===== config.mk =====
export PLATFORM = ihp-sg13g2
export DESIGN_NAME = vpf_count_pipe
export DESIGN_NICKNAME = d
export VERILOG_FILES = /design/src/rtl/vpf_count_pkg.sv /design/src/rtl/vpf_count_pipe_add_level.sv /design/src/rtl/vpf_count_pipe.sv
export SDC_FILE = /design/constraint.sdc
export NUM_CORES = 2
export LEC_CHECK = 0
export ABC_AREA = 1
export BUFFER_PORTS_ARGS = -buffer_cell sg13g2_buf_2
export CAP_MARGIN = 25
export CORE_MARGIN = 20
export CORE_UTILIZATION = 63
export DETAILED_ROUTE_END_ITERATION = 6
export GPL_TIMING_DRIVEN = 0
export PLACE_DENSITY = 0.9
export SYNTH_ARGS = -nofsm -noshare
export SYNTH_HDL_FRONTEND = slang
export SYNTH_SLANG_ARGS = --single-unit

===== constraint.sdc =====
create_clock -name clock -period 5 [get_ports clock]
set_clock_uncertainty 0.2 [all_clocks]
set_input_delay 0.25 -clock clock [delete_from_list [all_inputs] [get_ports clock]]
set_output_delay 0.25 -clock clock [all_outputs]
set_load 0.005 [all_outputs]

===== src/rtl/vpf_count_pkg.sv =====
// Shared constants and helpers for the VPF hit-count pipeline.
// count1s does the per-group popcount; the remaining constant functions size
// the adder tree (group count, tree depth, per-level group count and width).
package vpf_count_pkg;

    localparam int GRP_W = 32'sd6;   // VPF bits per popcount group
    localparam int PC_W  = 32'sd3;   // width of a 6-bit popcount

    // Number of set bits in one 6-bit group.
    function automatic logic [2:0] count1s(input logic [5:0] v);
        logic [2:0] n;
        n = 3'd0;
        for (int i = 32'sd0; i < 32'sd6; i++) begin
            n = n + {2'b00, v[i]};
        end
        return n;
    endfunction

    // Width needed to hold any count from 0 to size inclusive.
    function automatic int cnt_width(input int size);
        return $clog2(size + 32'sd1);
    endfunction

    // Pairwise-add levels needed to reduce ng groups to one (0 when ng is already 1).
    function automatic int tree_levels(input int ng);
        if (ng <= 32'sd1) begin
            return 32'sd0;
        end else begin
            return $clog2(ng);
        end
    endfunction

    // Partial sums present after lvl pairwise-add levels (odd leftovers carried up).
    function automatic int grp_count(input int ng, input int lvl);
        int n;
        n = ng;
        for (int i = 32'sd0; i < lvl; i++) begin
            n = (n + 32'sd1) / 32'sd2;
        end
        return n;
    endfunction

    // Partial-sum width after lvl levels: grows one bit per level, capped at cntw.
    function automatic int lvl_width(input int lvl, input int cntw);
        int w;
        w = PC_W + lvl;
        if (w > cntw) begin
            return cntw;
        end else begin
            return w;
        end
    endfunction

endpackage


===== src/rtl/vpf_count_pipe_add_level.sv =====
// One registered level of the popcount adder tree.
// Adds neighbouring partial sums pairwise; an odd trailing input is paired
// with an implicit zero by padding the input bus. The sum width grows by one
// bit but never beyond W_CAP, the width of the final count, which already
// covers the largest value the tree can produce.
module vpf_add_level #(
    parameter  int N_IN  = 2,
    parameter  int W_IN  = 3,
    parameter  int W_CAP = 10,
    localparam int N_OUT = (N_IN + 32'sd1) / 32'sd2,
    localparam int W_OUT = ((W_IN + 32'sd1) > W_CAP) ? W_CAP : (W_IN + 32'sd1)
)(
    input  logic                     clock,
    input  logic [N_IN*W_IN-1:0]     i_data,
    output logic [N_OUT*W_OUT-1:0]   o_data
);

    localparam int W_PAD = 32'sd2 * N_OUT * W_IN;

    logic [W_PAD-1:0]       w_pad;
    logic [N_OUT*W_OUT-1:0] w_sum;
    logic [N_OUT*W_OUT-1:0] r_sum;

    assign w_pad = W_PAD'(i_data);

    // Pairwise sums of the (zero-padded) input partial sums.
    always_comb begin
        w_sum = '0;
        for (int g = 32'sd0; g < N_OUT; g++) begin
            w_sum[g*W_OUT +: W_OUT] = W_OUT'(w_pad[(32'sd2*g)*W_IN +: W_IN])
                                    + W_OUT'(w_pad[(32'sd2*g+32'sd1)*W_IN +: W_IN]);
        end
    end

    // Pipeline register for this level; data path carries no reset.
    always_ff @(posedge clock) begin
        r_sum <= w_sum;
    end

    assign o_data = r_sum;

endmodule


===== src/rtl/vpf_count_pipe.sv =====
// Pipelined VPF hit counter with overflow flag and overflow-event tally.
// Stage 0 captures the VPF vector on latch_i, stage 1 popcounts 6-bit groups,
// L registered adder levels reduce to one count, and an output stage registers
// cnt_o/overflow_o/valid_o together. A shift register of latch_i tags which
// output cycles carry a real sample.
// Optional feature macro: VPF_COUNT_PEAK_HOLD_EN enables the peak_o
// max-hold register; without it peak_o is tied to zero.
module vpf_count_pipe
    import vpf_count_pkg::*;
#(
    parameter  int SIZE      = 768,
    parameter  int OVF_CNT_W = 16,
    localparam int CNTW      = cnt_width(SIZE)
)(
    input  logic                 clock,
    input  logic                 reset_n,
    input  logic                 latch_i,
    input  logic [SIZE-1:0]      vpfs_i,
    input  logic [CNTW-1:0]      thresh_i,
    input  logic                 clear_i,
    output logic [CNTW-1:0]      cnt_o,
    output logic                 valid_o,
    output logic                 overflow_o,
    output logic [OVF_CNT_W-1:0] ovf_cnt_o,
    output logic [CNTW-1:0]      peak_o
);

    localparam int NG   = (SIZE + GRP_W - 32'sd1) / GRP_W;
    localparam int L    = tree_levels(NG);
    localparam int PADW = NG * GRP_W;

    logic [PADW-1:0]      w_vpfs_pad;
    logic [PADW-1:0]      r_vpfs;
    logic [NG*PC_W-1:0]   w_pc;
    logic [NG*PC_W-1:0]   r_pc;
    logic [CNTW-1:0]      w_tree_cnt;
    logic [L+1:0]         r_vld;
    logic [CNTW-1:0]      r_cnt;
    logic                 r_ovf;
    logic                 r_valid;
    logic [OVF_CNT_W-1:0] r_ovf_cnt;

    // Unused top bits of the last group count as zero hits.
    assign w_vpfs_pad = PADW'(vpfs_i);

    // Stage 0: capture the vector on latch_i (ignored in reset), otherwise hold.
    always_ff @(posedge clock) begin
        if (reset_n && latch_i) begin
            r_vpfs <= w_vpfs_pad;
        end else begin
            r_vpfs <= r_vpfs;
        end
    end

    // Per-group popcount of the captured vector.
    always_comb begin
        w_pc = '0;
        for (int g = 32'sd0; g < NG; g++) begin
            w_pc[g*PC_W +: PC_W] = count1s(r_vpfs[g*GRP_W +: GRP_W]);
        end
    end

    // Stage 1: register group popcounts.
    always_ff @(posedge clock) begin
        r_pc <= w_pc;
    end

    // Adder tree: level k reduces grp_count(NG,k) sums to grp_count(NG,k+1).
    if (L == 32'sd0) begin : gen_no_tree
        assign w_tree_cnt = CNTW'(r_pc);
    end else begin : gen_tree
        for (genvar k = 0; k < L; k++) begin : gen_lvl
            localparam int NI = grp_count(NG, k);
            localparam int WI = lvl_width(k, CNTW);
            localparam int NO = grp_count(NG, k + 32'sd1);
            localparam int WO = lvl_width(k + 32'sd1, CNTW);

            logic [NI*WI-1:0] w_in;
            logic [NO*WO-1:0] w_out;

            if (k == 0) begin : gen_src
                assign w_in = r_pc;
            end else begin : gen_src
                assign w_in = gen_lvl[k-1].w_out;
            end

            vpf_add_level #(
                .N_IN  (NI),
                .W_IN  (WI),
                .W_CAP (CNTW)
            ) u_add_level (
                .clock  (clock),
                .i_data (w_in),
                .o_data (w_out)
            );
        end
        assign w_tree_cnt = CNTW'(gen_lvl[L-1].w_out);
    end

    // Valid tag shift register aligned with the data stages; cleared by reset.
    always_ff @(posedge clock) begin
        if (!reset_n) begin
            r_vld <= '0;
        end else begin
            r_vld <= {r_vld[L:0], latch_i};
        end
    end

    // Output stage: count, overflow and valid registered together.
    always_ff @(posedge clock) begin
        if (!reset_n) begin
            r_cnt   <= '0;
            r_ovf   <= 1'b0;
            r_valid <= 1'b0;
        end else if (r_vld[L+1]) begin
            r_cnt   <= w_tree_cnt;
            r_ovf   <= (w_tree_cnt > thresh_i);
            r_valid <= 1'b1;
        end else begin
            r_cnt   <= r_cnt;
            r_ovf   <= 1'b0;
            r_valid <= 1'b0;
        end
    end

    // Saturating tally of overflowing samples; clear beats a coincident count.
    always_ff @(posedge clock) begin
        if (!reset_n) begin
            r_ovf_cnt <= '0;
        end else if (clear_i) begin
            r_ovf_cnt <= '0;
        end else if (r_valid && r_ovf && (r_ovf_cnt != {OVF_CNT_W{1'b1}})) begin
            r_ovf_cnt <= r_ovf_cnt + OVF_CNT_W'(1'b1);
        end else begin
            r_ovf_cnt <= r_ovf_cnt;
        end
    end

`ifdef VPF_COUNT_PEAK_HOLD_EN
    logic [CNTW-1:0] r_peak;

    // Peak hold: track the largest valid count since the last clear.
    always_ff @(posedge clock) begin
        if (!reset_n) begin
            r_peak <= '0;
        end else if (clear_i) begin
            r_peak <= '0;
        end else if (r_valid && (r_cnt > r_peak)) begin
            r_peak <= r_cnt;
        end else begin
            r_peak <= r_peak;
        end
    end

    assign peak_o = r_peak;
`else
    assign peak_o = '0;
`endif

    assign cnt_o      = r_cnt;
    assign overflow_o = r_ovf;
    assign valid_o    = r_valid;
    assign ovf_cnt_o  = r_ovf_cnt;

endmodule

==> impl_metrics.ini <==
[synth]
syn_avg_cell_area_um2 = 20.9
synth_comb_area_leader = XOR/XNOR gates
syn-cell-area_mm2 = 0.150
yosys.area_share.simple = 0.0902
synth_cells = 7183
synth_seq_cells = 1817
ys_seq_area_frac = 0.593
synth_mux_area_frac = 0.0717
synth-compound-area-share = 0.0651
synth.distinct_cells = 29
yosysTopAreaCell = dfrbpq_1
synth_top_area_frac = 0.593
synth_area_leaders = dfrbpq_1 (59%), xor2_1 (9.5%), mux2_1 (7.2%)
synth_flop_cell = dfrbpq_1
synth_xor_area_frac = 0.158
ys_warn_count = 1

[setup_path]
worstPathRequired_ns = 5.08
r2r_start = ovf_cnt_o[2]
r2r_cells = 15
path_cells = dlygate4sd3_1 > buf_1 > nand2_1 > buf_1 > buf_1 > buf_1 > buf_1 > buf_1 > buf_1 > a21oi_1
critPathKind = in2reg
cpMostUsedCell = buf_1
crit_start = reset_n
rrSetupSlack_ns = 2.46
cp_max_fo = 8
critPathSlowestCell = buf_1
r2r_end = ovf_cnt_o[6]
cp.arrival_ns = 2.91
cp-end-kind = flip-flop
critical-path-max-stage-delay_ns = 0.47
startpoint_type = primary input

[timing]
drv_fanout = 1
setup_violations = 0
fmax_mhz = 354
tns_ns = 0
grt_setup_unrepaired = false
drv_slew = 0
hold_viol_final = 0
timing.final.crit_share = 0.566
worst_slack_ns = 2.17
whs_ns = 0.0563
min_period_ns = 2.83
tightest_slew_ns = 0.578
relSlewSlack = 0.769

[die]
ios = 820
initial_core_util = 0.636
core-area_mm2 = 0.236
fp.dieArea_mm2 = 0.279
rows = 128
tap_cells = 0
dieWidth_um = 528
die_h_um = 528

[pwr]
irDropWorstVdd_v = 0.00637
p_per_area_mw_per_mm2 = 299
leakage_uw = 4.42

[worst_hold_path]
hold_depth = 1
worstHoldStart = gen_tree.gen_lvl[0].w_in[111]
min_to = gen_tree.gen_lvl[0].u_add_level.o_data[72]
hp-class = reg2reg

[global_route]
antenna_found_initial = 2
grt_overflow = 0
grt_use_total = 0.177
grt_first_pass_wirelength_mm = 565
first_global_vias = 66504
grt_max_degree = 17

[clocking]
clockBufferDepth = 4
cts_buffers = 309
cts-root-buf = buf_16
clk_latency_ns = 0.45
cts_sinks = 1817
path_clk_slew_ns = 0.03
cts_resized = 0
cts_tree = done
htreeDepth = 6

[cells_and_area]
final_cell_mix = dfrbpq_1 (1817), tiehi (1817), xor2_1 (978)
drive_gt1_frac = 0.106
fin_util = 0.845
final_nets = 11787
fillers = 6010
multi_input_area_mm2 = 0.0578
regArea_mm2 = 0.0890
areaGrowthSynthToFinish_pct = 32.9

[detailed_routing]
routedWlPerCell_um = 38.0
drc = 0
vias = 70365
metal2_length_mm = 219
drt_iter0_drc = 6596
firstDrtPassIters = 5
ant_nets = 0
via_per_inst = 6.38
route.metal4.wl_mm = 60.1
drt-total-wl_mm = 420
route.top_layer_used = Metal5
wl_metal3_mm = 140

[run]
cap_viol_max_count = 0

[run_status]
violations = max-fanout violations
outcome = finished with violations

[placement]
gp_congestion = 0.588
place_ws_ns = 2.15
dp_hpwl_mm = 205
portBuffers = 808
[worst max-delay path by stage]
stage	endpoint	slack [ns]
2_1_floorplan	ovf_cnt_o[6]	3.18
3_3_place_gp	r_vpfs[609]	2.34
3_5_place_dp	r_vpfs[448]	2.15
4_1_cts	r_vpfs[454]	2.28
5_1_grt	r_vpfs[436]	2.03
6_report	r_vpfs[436]	2.17
[synth_stat cells (5+ instances only)]
library cell / instances
nor2_1: 325
nand2b_1: 6
o21ai_1: 191
nand3_1: 36
nor2b_1: 398
inv_1: 395
dfrbpq_1: 1817
xor2_1: 978
mux2_1: 593
xnor2_1: 656
nor2_2: 10
and2_1: 250
a21oi_1: 334
or2_1: 5
a21o_1: 390
buf_1: 133
nand2_1: 644
[metrics by stage]
step           power (uW)  instances  cell area (um^2)
2_1_floorplan       38700       9008            163000
3_3_place_gp        41100       9816            171000
3_5_place_dp        41900       9919            171000
4_1_cts             57200      11032            199000
5_1_grt             61400      11034            199000
6_report            59600      11035            199000
[critical path: cells and delay by family]
kind | cells | cell delay [ns]
AOI/OAI and AO/OA | 1 | 0.20
buffers and inverters | 8 | 2.39
and+or+nand+nor | 1 | 0.05
[area by class of cell]
type,count,area share
timing repair buffer,1686,0.104
sequential,1817,0.446
clock inverter,1,0.0000273
clock buffer,338,0.0769
multi-input combinational,4828,0.290
tie,1827,0.0665
buffer,139,0.00531
antenna,2,0.0000546
inverter,397,0.0109
[layer usage]
layer	global-route usage	vias up
Metal5	0	-
Metal4	0.0471	97
Metal3	0.211	5700
Metal2	0.481	34006
Metal1	-	30562
[sequential cells by signal, summed over array words and instances, names as in the netlist]
name and flops:
r_vpfs 768, gen_tree.gen_lvl.u_add_level.o_data 628, gen_tree.gen_lvl.w_in 384, ovf_cnt_o 16, cnt_o 10, r_vld 9
overflow_o 1, valid_o 1
[power breakdown]
group	total [uW]	internal, uW	switching [uW]
logic	15000	6870	8140
clock network	15000	9840	5160
registers	29500	27000	2560
[cells by family (layout without fill, tap and decap cells)]
kind of cell,after synthesis,in the layout
AOI/OAI and AO/OA,920,920
xor gates and xnor gates,1634,1634
buffers and inverters,536,2561
DFF,1817,1817
muxes,593,593
other,2,1829
and+or+nand+nor,1681,1681
[what timing repair did]
item	CTS	global route
hold buffers	774	0
endpoints found under the hold margin	786	0
setup buffers	0	0
(Power assumes the default switching activity.)
